**src/rtl/elelock_pkg.sv**
```systemverilog
`default_nettype none
// ============================================================================
// Module   : elelock_pkg
// Purpose  : Shared types and constants for the electronic lock controller.
// Revision : 1.0 - initial release
// ============================================================================
package elelock_pkg;

  typedef enum logic [1:0] {
    LOCKED  = 2'd0,
    ENTRY   = 2'd1,
    OPEN    = 2'd2,
    LOCKOUT = 2'd3
  } elelock_state_t;

  typedef logic [3:0] digit_t;

  localparam digit_t NO_KEY = 4'hF;

  // Counter width for a limit n; never narrower than one bit.
  function automatic int cntw(input int n);
    return (n > 1) ? $clog2(n) : 1;
  endfunction

endpackage
`default_nettype wire

```
**src/rtl/elelock_keyenc.sv**
```systemverilog
`default_nettype none
// ============================================================================
// Module   : elelock_keyenc
// Purpose  : Combinational one-hot ten-key to BCD encoder; zero/multi-hot
//            input yields valid=0 and digit=NO_KEY.
// Revision : 1.0 - initial release
// ============================================================================
module elelock_keyenc
  import elelock_pkg::*;
(
  input  logic [9:0] tenkey,
  output digit_t     digit,
  output logic       valid
);

  logic [3:0] w_ones;
  digit_t     w_idx;

  always_comb begin
    w_ones = 4'd0;
    w_idx  = NO_KEY;
    for (int i = 0; i < 10; i++) begin
      if (tenkey[i]) begin
        w_ones = w_ones + 4'd1;
        w_idx  = digit_t'(i);
      end
    end
    valid = (w_ones == 4'd1);
    digit = valid ? w_idx : NO_KEY;
  end

endmodule
`default_nettype wire

```
**src/rtl/elelock_ctrl.sv**
```systemverilog
`default_nettype none
// ============================================================================
// Module   : elelock_ctrl
// Purpose  : Ten-key code-entry lock sequencer with failed-attempt lockout.
//            Optional auto-relock from OPEN when ELELOCK_AUTORELOCK_EN is set.
// Revision : 1.0 - initial release
// ============================================================================
module elelock_ctrl
  import elelock_pkg::*;
#(
  parameter int          DIGITS      = 4,
  parameter logic [31:0] SECRET      = 32'h0000_1357,
  parameter int          MAX_TRIES   = 3,
  parameter int          TIMEOUT_CYC = 500,
  parameter int          LOCKOUT_CYC = 1000,
  parameter int          RELOCK_CYC  = 2000
) (
  input  logic                             clk,
  input  logic                             rst_n,
  input  logic [9:0]                       tenkey,
  input  logic                             close,
  output logic                             lock,
  output logic                             alarm,
  output logic                             busy,
  output logic [$clog2(MAX_TRIES+1)-1:0]   fails
);

  localparam int BW = 4 * DIGITS;
  localparam int CW = cntw(DIGITS + 1);
  localparam int TW = cntw(TIMEOUT_CYC);
  localparam int LW = cntw(LOCKOUT_CYC);
  localparam int FW = $clog2(MAX_TRIES + 1);

  localparam logic [CW-1:0] c_CNT_LAST  = CW'(DIGITS - 1);
  localparam logic [TW-1:0] c_IDLE_LAST = TW'(TIMEOUT_CYC - 1);
  localparam logic [LW-1:0] c_LKO_LAST  = LW'(LOCKOUT_CYC - 1);
  localparam logic [BW-1:0] c_SECRET    = SECRET[BW-1:0];

  elelock_state_t  r_state, w_state_nxt;
  logic [9:0]      r_tenkey_q;
  logic [BW-1:0]   r_buf, w_buf_nxt, w_buf_shift;
  logic [CW-1:0]   r_cnt, w_cnt_nxt;
  logic [TW-1:0]   r_idle, w_idle_nxt;
  logic [LW-1:0]   r_lko, w_lko_nxt;
  logic [FW-1:0]   r_fails, w_fails_nxt;
  logic            r_lock, r_alarm, r_busy;
  digit_t          w_digit;
  logic            w_valid, w_press, w_eval;

`ifdef ELELOCK_AUTORELOCK_EN
  localparam int RW = cntw(RELOCK_CYC);
  localparam logic [RW-1:0] c_RELOCK_LAST = RW'(RELOCK_CYC - 1);
  logic [RW-1:0] r_relock, w_relock_nxt;
`endif

  elelock_keyenc u_keyenc (
    .tenkey (tenkey),
    .digit  (w_digit),
    .valid  (w_valid)
  );

  // A press is a clean one-hot level arriving after an all-released sample.
  assign w_press     = w_valid && (r_tenkey_q == 10'd0);
  assign w_buf_shift = BW'({r_buf, w_digit});

  always_comb begin
    w_state_nxt = r_state;
    w_buf_nxt   = r_buf;
    w_cnt_nxt   = r_cnt;
    w_idle_nxt  = r_idle;
    w_lko_nxt   = r_lko;
    w_fails_nxt = r_fails;
    w_eval      = 1'b0;
`ifdef ELELOCK_AUTORELOCK_EN
    w_relock_nxt = r_relock;
`endif
    case (r_state)
      LOCKED: begin
        if (w_press) begin
          w_buf_nxt   = w_buf_shift;
          w_cnt_nxt   = CW'(1);
          w_idle_nxt  = '0;
          w_state_nxt = ENTRY;
          w_eval      = (DIGITS == 1);
        end
      end
      ENTRY: begin
        if (close) begin
          w_state_nxt = LOCKED;
          w_buf_nxt   = '0;
          w_cnt_nxt   = '0;
          w_idle_nxt  = '0;
        end else if (w_press) begin
          w_buf_nxt  = w_buf_shift;
          w_cnt_nxt  = r_cnt + CW'(1);
          w_idle_nxt = '0;
          w_eval     = (r_cnt == c_CNT_LAST);
        end else if (r_idle == c_IDLE_LAST) begin
          w_state_nxt = LOCKED;
          w_buf_nxt   = '0;
          w_cnt_nxt   = '0;
          w_idle_nxt  = '0;
        end else begin
          w_idle_nxt = r_idle + TW'(1);
        end
      end
      OPEN: begin
        if (close) begin
          w_state_nxt = LOCKED;
`ifdef ELELOCK_AUTORELOCK_EN
          w_relock_nxt = '0;
        end else if (r_relock == c_RELOCK_LAST) begin
          w_state_nxt  = LOCKED;
          w_relock_nxt = '0;
        end else begin
          w_relock_nxt = r_relock + RW'(1);
`endif
        end
      end
      LOCKOUT: begin
        if (r_lko == c_LKO_LAST) begin
          w_state_nxt = LOCKED;
          w_lko_nxt   = '0;
          w_fails_nxt = '0;
        end else begin
          w_lko_nxt = r_lko + LW'(1);
        end
      end
      default: w_state_nxt = LOCKED;
    endcase

    // Final digit: the shifted buffer already holds the complete code.
    if (w_eval) begin
      w_buf_nxt  = '0;
      w_cnt_nxt  = '0;
      w_idle_nxt = '0;
      if (w_buf_shift == c_SECRET) begin
        w_state_nxt = OPEN;
        w_fails_nxt = '0;
      end else if ((int'(r_fails) + 1) < MAX_TRIES) begin
        w_state_nxt = LOCKED;
        w_fails_nxt = r_fails + FW'(1);
      end else begin
        w_state_nxt = LOCKOUT;
        w_fails_nxt = FW'(MAX_TRIES);
        w_lko_nxt   = '0;
      end
    end
  end

  always_ff @(posedge clk) begin
    if (!rst_n) begin
      r_state    <= LOCKED;
      r_tenkey_q <= '0;
      r_buf      <= '0;
      r_cnt      <= '0;
      r_idle     <= '0;
      r_lko      <= '0;
      r_fails    <= '0;
      r_lock     <= 1'b1;
      r_alarm    <= 1'b0;
      r_busy     <= 1'b0;
    end else begin
      r_state    <= w_state_nxt;
      r_tenkey_q <= tenkey;
      r_buf      <= w_buf_nxt;
      r_cnt      <= w_cnt_nxt;
      r_idle     <= w_idle_nxt;
      r_lko      <= w_lko_nxt;
      r_fails    <= w_fails_nxt;
      r_lock     <= (w_state_nxt != OPEN);
      r_alarm    <= (w_state_nxt == LOCKOUT);
      r_busy     <= (w_state_nxt == ENTRY);
    end
  end

`ifdef ELELOCK_AUTORELOCK_EN
  always_ff @(posedge clk) begin
    if (!rst_n) r_relock <= '0;
    else        r_relock <= w_relock_nxt;
  end
`endif

  assign lock  = r_lock;
  assign alarm = r_alarm;
  assign busy  = r_busy;
  assign fails = r_fails;

endmodule
`default_nettype wire

```
**config.mk**
```make
export PLATFORM = asap7
export DESIGN_NAME = elelock_ctrl
export DESIGN_NICKNAME = d
export VERILOG_FILES = /design/src/rtl/elelock_pkg.sv /design/src/rtl/elelock_keyenc.sv /design/src/rtl/elelock_ctrl.sv
export SDC_FILE = /design/constraint.sdc
export NUM_CORES = 1
export LEC_CHECK = 0
export BUFFER_PORTS_ARGS = -buffer_cell BUFx2_ASAP7_75t_R
export CAP_MARGIN = 30
export CORE_ASPECT_RATIO = 1.4
export CORE_MARGIN = 1.5
export CORE_UTILIZATION = 45
export CORNER = BC
export DETAILED_ROUTE_END_ITERATION = 8
export GPL_ROUTABILITY_DRIVEN = 0
export PLACE_DENSITY = 0.7
export SYNTH_ARGS = -nofsm -noshare
export SYNTH_HDL_FRONTEND = slang
export SYNTH_SLANG_ARGS = --single-unit
```
**constraint.sdc**
```tcl
# times in ps, capacitances in fF
create_clock -name clk -period 350 [get_ports clk]
set_input_delay 17.5 -clock clk [delete_from_list [all_inputs] [get_ports clk]]
set_output_delay 17.5 -clock clk [all_outputs]
set_load 10 [all_outputs]
```
==> results of run 1 <==
## layer usage
layer  up-vias  GRT usage  share of wire
M7           -          0              0
M6           0          0              0
M4          13     0.0181          0.054
M5           0     0.0170          0.024
M3          70      0.112           0.55
M1        1022          -              -
M2        1312      0.101           0.36
## report_power, final
group / total (mW) / switching, mW / internal [mW]
sequential: 0.220 / 0.000678 / 0.220
clock: 0.142 / 0.0705 / 0.0713
combinational: 0.0386 / 0.0210 / 0.0176
total: 0.401 / 0.0921 / 0.309
## registers in the layout, summed over array words and instances, names as in the netlist
register and flops:
r_buf 12, r_lko 10, r_tenkey_q 10, r_idle 9
r_cnt 3, fails 2, r_state 2, alarm 1
busy 1, lock 1
## placed cells by master (no fill, tap or decap), drive strengths merged, types with 3 or more instances in the layout
master and instances:
OR5 5, BUF 37, OR2 7, OA211 7, OAI22 12, DFFHQN 51
AND2 20, NOR3 3, NOR2 6, OAI21 12, XOR2 6, INV 25
OR3 20, AND5 3, OR4 5, OA21 10, AND4 10, NAND2 11
AND3 21, XNOR2 3, AO21 15
## how the worst max path moves through the flow
stage          startpoint   endpoint  slack (ps)
4_1_cts        r_state[0]   r_lko[9]          77
2_1_floorplan  r_state[1]   r_lko[9]          94
6_report       r_state[0]   r_buf[6]          76
3_5_place_dp   r_state[0]  r_buf[11]          76
3_3_place_gp   r_state[0]  r_buf[11]          78
5_1_grt        r_state[0]   r_lko[9]          69
## logic make-up (layout without fill, tap and decap cells)
group                  Yosys count  count (layout)  synth area share
AO/OA/AOI/OAI                   64              64             0.206
XOR/XNOR                         9               9            0.0394
buffers and inverters           36              62            0.0624
flip-flops                      51              51             0.398
AND/OR/NAND/NOR                113             113             0.294
## stage by stage
stage	hold WS, ps	cell area, µm²	setup WS [ps]
2_1_floorplan	20.5	37.4	93.9
3_3_place_gp	35.4	39.7	77.9
3_5_place_dp	35.3	39.7	75.7
4_1_cts	1.28	41.6	76.7
5_1_grt	0.277	41.6	68.6
6_report	3.05	41.6	75.6
## worst register-to-register path, stage delays in order, from the launching register on
cell	delay, ps
DFFHQNx1	69
OR3x1	33
OR5x1	36
OR5x2	48
AND2x4	22
NAND2x1	44
OAI22x1	19
## area by class of cell
class                   instances  area [µm²]  share of cell area
clock buffers                   8        1.04              0.0249
flip-flops and latches         51        14.9               0.358
multi-input cells             186        20.2               0.485
repair buffers                 29        2.13              0.0512
well taps                      78        2.27              0.0547
inverters                      25        1.09              0.0263
==> results.ini, run 1 <==
[grt]
grt_first_pass_wirelength_um=1000
grt_overflow=0
grt_util_all_layers=0.0513
grt_pass1_vias=2278
grt_max_degree=19

[clocking]
postCtsSetupRepairBufs=0
cts_buffers=5
tritoncts=built
cts_sinks=51
ctsResizeCount=0
cts_buffer_depth=2
cts_max_level=2
hold_buffers=11
cts_root_buf=BUFx2
clock_latency_ps=43
clkTransAtPathRegs_ps=34

[setup_path]
critPathKind=reg -> reg
crit_arrival_ps=314
cp_top_family=simple AND/OR/NAND/NOR gates
slowest_stage=DFFHQNx1
worst_setup_path_start_kind=flip-flop
crit_cells=6
cp-end-kind=flip-flop
r2r_end=r_buf[6]
rrSetupSlack_ps=76
slowest_delay_ps=69
crit_buf_inv=0
cp_max_fo=13
crit_required_ps=390
path_cells=OR3x1 -> OR5x1 -> OR5x2 -> AND2x4 -> NAND2x1 -> OAI22x1
r2r_cells=6
r2r_start=r_state[0]

[placed_design]
hpwl_um=450
dp_cells=358
port_buffers=17

[synth]
synth_area_leaders=DFFHQNx1 (40%), OAI22x1 (4.7%), OR3x1 (4.7%)
synth.top_cell.area_share=0.398
synth.distinct_cells=38
synth_seq_cells=51
ys_warn_count=1
syn_area_um2=37.4
synth_flop_cell=DFFHQNx1
yosys-top-cells-count=DFFHQNx1 (51), INVx1 (25), OR3x1 (20)
syn_nets=286
ys_seq_area_frac=0.398
synthArstFlopShare=0
post_synth.cell_area_avg_um2=0.137
synth_top_area_cell=DFFHQNx1
synth.most_common_cell=DFFHQNx1
syn_inst=273

[route]
vias=2417
detail_route.vias_per_cell=6.41
dr_wl_m4_um=32
wl_m2_um=216
ant_nets=0
drc=0
first_pass_iters=3
wl_m3_um=329
drt_iter0_drc=110
routed_wl_um=593
wl_per_cell_um=1.57

[power_and_ir_drop]
p_total_mw=0.401
powerDensity_nw_per_um2=9640
power.leakage_nw=25.0
vdd_ir_drop_max_uv=2350

[min_path]
min_from=tenkey[8]
hold_path_class=in -> reg
min_to=r_tenkey_q[8]
hold_depth=3

[finish]
antennaDiodeCount=0
instances_no_fill=377
drive_gt1_frac=0.338
fillers=422
postLayoutCoreUtil=0.515
synthToLayoutAreaGrowth_pct=11.2
final_nets=311

[sta]
finalSetupViolations=0
tns_ps=0
relSlewSlack=0.716
fin_skew_ps=4.87
rsz0062_at_grt=no
worst_pin_slew_ps=90.8
fmax_mhz=3640
fin_crit_sh=0.784
hold_violations=0
drv_slew=0
finalCriticalPeriod_ps=274

[die]
dieArea_um2=148
fp.dieW_um=10.7
die_y_um=13.8
rows=39
start_util=0.463
ios=18
core-area_um2=80.7

[status]
status=finished, final reports clean

[job]
drv_cap=0

Power figures use the tool's default switching activity.
==> run 2, diff against run 1 <==
==> constraint.sdc (replaced) <==
# times in ps, capacitances in fF
create_clock -name clk -period 280 [get_ports clk]
set_input_delay 14 -clock clk [delete_from_list [all_inputs] [get_ports clk]]
set_output_delay 14 -clock clk [all_outputs]
set_load 10 [all_outputs]
==> run 2 against run 1 <==
Against the previous run:
- critical path depth grew 2
- clock power grew 66%
- combinational power grew 38%
- maximum frequency grew 3.4%
- die area is the same
- final cell count grew 5.3%
- final area grew 4.7%
- power grew 41%
- sequential share of layout area shrank 1.6 points
- critical endpoint is now r_buf[4]
- largest cell class unchanged
- worst setup slack lost 61 ps
==> results.ini, run 2 (synthesized netlist as in run 1, its figures left out) <==
[power_and_ir_drop]
p_int_mw=0.445
power_frac_clock=0.418
switchingPower_mw=0.120
switching_share=0.213
combPwrFrac=0.094
p_seq_frac=0.488
powerDensity_nw_per_um2=13000
power.leakage_nw=26.9
vdd_ir_drop_max_uv=4440

[finish]
synthToLayoutAreaGrowth_pct=16.5
largest_reg_flops=12
layout_commonest_cell=DFFHQNx1
layout_common_cells=DFFHQNx1 (50), BUFx2 (49), INVx1 (25)
top_register=r_buf
reg_top3=r_buf: 12 flops, r_lko: 10 flops, r_tenkey_q: 10 flops
final_nets=331
antennaDiodeCount=0
instances_no_fill=397
drive_gt1_frac=0.382

[placed_design]
hpwl_um=454
dp_cells=362
port_buffers=17

[clocking]
cts_buffer_depth=2
clock_latency_ps=45
clkTransAtPathRegs_ps=37
tritoncts=built
cts_sinks=51
cts_max_level=2
cts_buffers=5
cts_root_buf=BUFx2

[sta]
tns_ps=0
fin_skew_ps=5.40
fmax_mhz=3770
finalCriticalPeriod_ps=266
drv_slew=0
relSlewSlack=0.824
worst_pin_slew_ps=56.3
hold_violations=0
fin_crit_sh=0.948
rsz0062_at_grt=no
finalSetupViolations=0

[die]
rows=39
ios=18
dieArea_um2=148
start_util=0.463
core-area_um2=80.7
fp.dieW_um=10.7
die_y_um=13.8

[setup_path]
slowest_stage=DFFHQNx2
crit_arrival_ps=306
worst_setup_path_start_kind=flip-flop
r2r_end=r_buf[4]
r2r_cells=8
cp_max_fo=11
r2r_start=r_state[1]
cp_top_family=simple AND/OR/NAND/NOR gates
slowest_delay_ps=58
crit_buf_inv=2
path_cells=INVx1 -> OR3x1 -> OR5x1 -> OR5x2 -> AND2x4 -> NAND2x1 -> BUFx3 -> OAI22x1
rrSetupSlack_ps=14
cp-end-kind=flip-flop
critPathKind=reg -> reg
crit_required_ps=320
crit_cells=8

[route]
ant_nets=0
detail_route.vias_per_cell=6.24
routed_wl_um=606
first_pass_iters=3
drt_iter0_drc=49
drc=0
wl_per_cell_um=1.53
vias=2476

[job]
drv_cap=0

[min_path]
hold_depth=3
hold_path_class=in -> reg
min_to=busy
min_from=rst_n

[grt]
grt_overflow=0
grt_max_degree=19
grt_pass1_vias=2531
grt_first_pass_wirelength_um=1050
grt_util_all_layers=0.0534

[status]
status=finished, final reports clean

## run 2: changes by cell type in the layout (fill, tap and decap cells not counted)
cell / delta
DFFHQNx2: +1
BUFx3: +4
BUFx4f: -2
BUFx24: +1
DFFHQNx1: -1
BUFx2: +16
BUFx12: +1
## run 2: metal layers
metal | GRT usage | share of wire | vias up | wire length [µm]
M7 | 0 | 0 | - | 0
M6 | 0 | 0 | 0 | 0
M5 | 0.0189 | 0.028 | 0 | 17
M4 | 0.0184 | 0.053 | 13 | 32
M3 | 0.121 | 0.55 | 53 | 332
M2 | 0.0985 | 0.37 | 1350 | 224
M1 | - | - | 1060 | -
## run 2: repair_timing
| item | 4_1_cts | 5_1_grt |
|---|---|---|
| endpoints found under the setup margin | 0 | 3 |
| setup buffers | 0 | 0 |
| resized for setup | 0 | 1 |
| hold buffers | 27 | 0 |
| hold endpoints to repair | 13 | 0 |
## run 2: metrics by stage
step	hold slack (ps)	area, µm²	power, mW	worst slack (ps)	util
floorplan	17.0	37.4	0.324	23.9	-
global placement	34.7	40.1	0.331	13.3	0.497
detailed placement	35.0	40.1	0.331	10.1	0.497
CTS	4.76	43.5	0.566	9.66	0.539
global route	4.00	43.6	0.577	7.92	0.539
finish	5.38	43.6	0.565	14.5	0.539
## run 2: worst max-delay path by stage
| stage | startpoint | slack, ps | end |
|---|---|---|---|
| after global placement | r_state[1] | 13 | r_buf[9] |
| after detailed placement | r_state[1] | 10 | r_buf[6] |
| after CTS | r_state[1] | 10 | r_buf[9] |
| final | r_state[1] | 14 | r_buf[4] |
| after floorplan | r_state[1] | 24 | r_lko[9] |
| after global routing | r_state[1] | 8 | r_buf[9] |
## run 2: final cells by class
cell class	instances	area (µm²)
fill	405	37.2
clock buffer	8	1.47
inverter	25	1.09
sequential	51	14.9
multi-input combinational	186	20.2
timing repair buffer	49	3.65
tap	78	2.27
## run 2: worst reg2reg max path: stages (launching register included)
cell and delay, ps:
DFFHQNx2 58, INVx1 20, OR3x1 26, OR5x1 35, OR5x2 49, AND2x4 23
NAND2x1 12, BUFx3 24, OAI22x1 15
## run 2: power groups by stage
stage	Sequential [mW]	Clock, mW	Combinational (mW)
detailed placement	0.286	0	0.0449
global route	0.276	0.246	0.0556
CTS	0.276	0.238	0.0529
global placement	0.286	0	0.0447
finish	0.276	0.236	0.0532
floorplan	0.286	0	0.0376
==> run 3, diff against run 2 <==
==> constraint.sdc (replaced) <==
# times in ps, capacitances in fF
create_clock -name clk -period 313 [get_ports clk]
set_input_delay 15.65 -clock clk [delete_from_list [all_inputs] [get_ports clk]]
set_output_delay 15.65 -clock clk [all_outputs]
set_load 10 [all_outputs]
==> run 3 against run 2 <==
Against the previous run:
- hold slack improved by 1.8 ps
- via count rose by 0.53%
- final cell count fell by 0.76%
- largest power group unchanged
- critical path type unchanged
- flip-flop and latch count did not move
- sequential share of layout area rose by 0.75 points
- clock skew fell by 0.71 ps
- final area fell by 2.2%
- core utilization fell by 1.2 points
- sequential power fell by 11%
- critical path depth fell by 1
==> results.ini, run 3 (synthesized netlist as in run 1, its figures left out) <==
[finish]
regArea_um2=14.9
multi_input_area_um2=20.2
postLayoutCoreUtil=0.527
drive_gt1_frac=0.373
instances_no_fill=394
reg_top3=r_buf: 12 flops, r_lko: 10 flops, r_tenkey_q: 10 flops
fillers=416
synthToLayoutAreaGrowth_pct=13.9
fin_area_um2=42.6
layout_commonest_cell=DFFHQNx1
final_nets=328
largest_reg_flops=12
top_register=r_buf
layout_common_cells=DFFHQNx1 (51), BUFx2 (49), INVx1 (25)
antennaDiodeCount=0

[die]
start_util=0.463
dieArea_um2=148
fp.dieW_um=10.7
ios=18
die_y_um=13.8
core-area_um2=80.7
rows=39

[sta]
finalCriticalPeriod_ps=263
fin_crit_sh=0.839
tns_ps=0
relSlewSlack=0.721
drv_slew=0
fmax_mhz=3810
worst_pin_slew_ps=89.2
setup_ws_ps=50.5
hold_violations=0
rsz0062_at_grt=no
finalSetupViolations=0
fin_skew_ps=4.69

[grt]
grt_pass1_vias=2469
grt_first_pass_wirelength_um=1030
grt_util_all_layers=0.0527
grt_max_degree=19
grt_overflow=0

[route]
drc=0
detail_route.vias_per_cell=6.32
drt_iter0_drc=93
first_pass_iters=3
routed_wl_um=607
vias=2489
wl_m3_um=338
wl_m2_um=220
top_layer=M5
ant_nets=0
wl_per_cell_um=1.54
dr_wl_m4_um=35

[power_and_ir_drop]
power.leakage_nw=25.6
powerDensity_nw_per_um2=10000
vdd_ir_drop_max_uv=3030

[clocking]
clock_latency_ps=44
cts_max_level=2
cts_buffer_depth=2
cts_buffers=5
cts_root_buf=BUFx2
ctsResizeCount=0
cts_sinks=51
tritoncts=built
clkTransAtPathRegs_ps=36

[placed_design]
port_buffers=17
placedInstanceArea_um2=39.8
dp_slack_ps=49.9
hpwl_um=446
dp_cells=359

[setup_path]
crit_required_ps=353
setup.worst_path.end=r_buf[11]
slowest_stage=OR5x2
startpoint=r_state[1]
rrSetupSlack_ps=50
r2r_start=r_state[1]
cp-end-kind=flip-flop
path_cells=INVx1 -> OR3x1 -> OR5x1 -> OR5x2 -> AND2x4 -> NAND2x1 -> OAI22x1
slowest_delay_ps=49
worst_setup_path_start_kind=flip-flop
crit_arrival_ps=302
cp_top_family=simple AND/OR/NAND/NOR gates
critPathKind=reg -> reg
crit_cells=7
r2r_cells=7
r2r_end=r_buf[11]
cp_max_fo=11
crit_buf_inv=1

[status]
status=finished, final reports clean

[min_path]
hold_path_class=in -> reg

[job]
drv_cap=0

## run 3: cell count changes in the layout (fill, tap and decap cells not counted), sizes merged
cell / before / now
INV: 25 / 27
BUF: 57 / 52
## run 3: layout make-up
cell class / count / area share
Inverter: 25 / 0.0257
Timing Repair Buffer: 46 / 0.0795
Clock buffer: 6 / 0.0140
Tap cell: 78 / 0.0534
Multi-Input combinational cell: 186 / 0.474
Clock inverter: 2 / 0.00411
Sequential cell: 51 / 0.349
## run 3: worst min-delay path by stage
stage               from             to  depth (start not counted)  slack, ps
2_1_floorplan  tenkey[2]  r_tenkey_q[2]                          1         19
3_3_place_gp    r_buf[9]       r_buf[9]                          1         35
3_5_place_dp    r_buf[9]       r_buf[9]                          1         35
4_1_cts            rst_n           busy                          3          6
5_1_grt            rst_n           busy                          3          5
6_report           rst_n           busy                          3          7
## run 3: metal layers
metal	vias up	GRT usage
M6	0	0
M3	71	0.118
M7	-	0
M4	13	0.0184
M5	0	0.0189
M2	1349	0.0979
M1	1056	-
## run 3: timing repair
action / CTS / global route
hold endpoints to repair: 13 / 0
hold buffers: 27 / 0
setup buffers: 0 / 0
## run 3: metrics by stage
| step | power [mW] | hold WS [ps] |
|---|---|---|
| after floorplan | 0.289 | 18.6 |
| after global placement | 0.296 | 34.9 |
| after global routing | 0.436 | 5.00 |
| final | 0.426 | 7.18 |
| after CTS | 0.428 | 5.71 |
| after detailed placement | 0.296 | 35.4 |
## run 3: report_power, final
part,internal [mW],switching (mW),leakage [nW]
logic,0.0229,0.0247,16.7
registers,0.246,0.000713,8.32
clock network,0.0487,0.0827,0.576
total,0.317,0.108,25.6
## run 3: tightest hold or removal path: stages
cell	delay [ps]
BUFx2	10
BUFx2	23
AND3x1	15
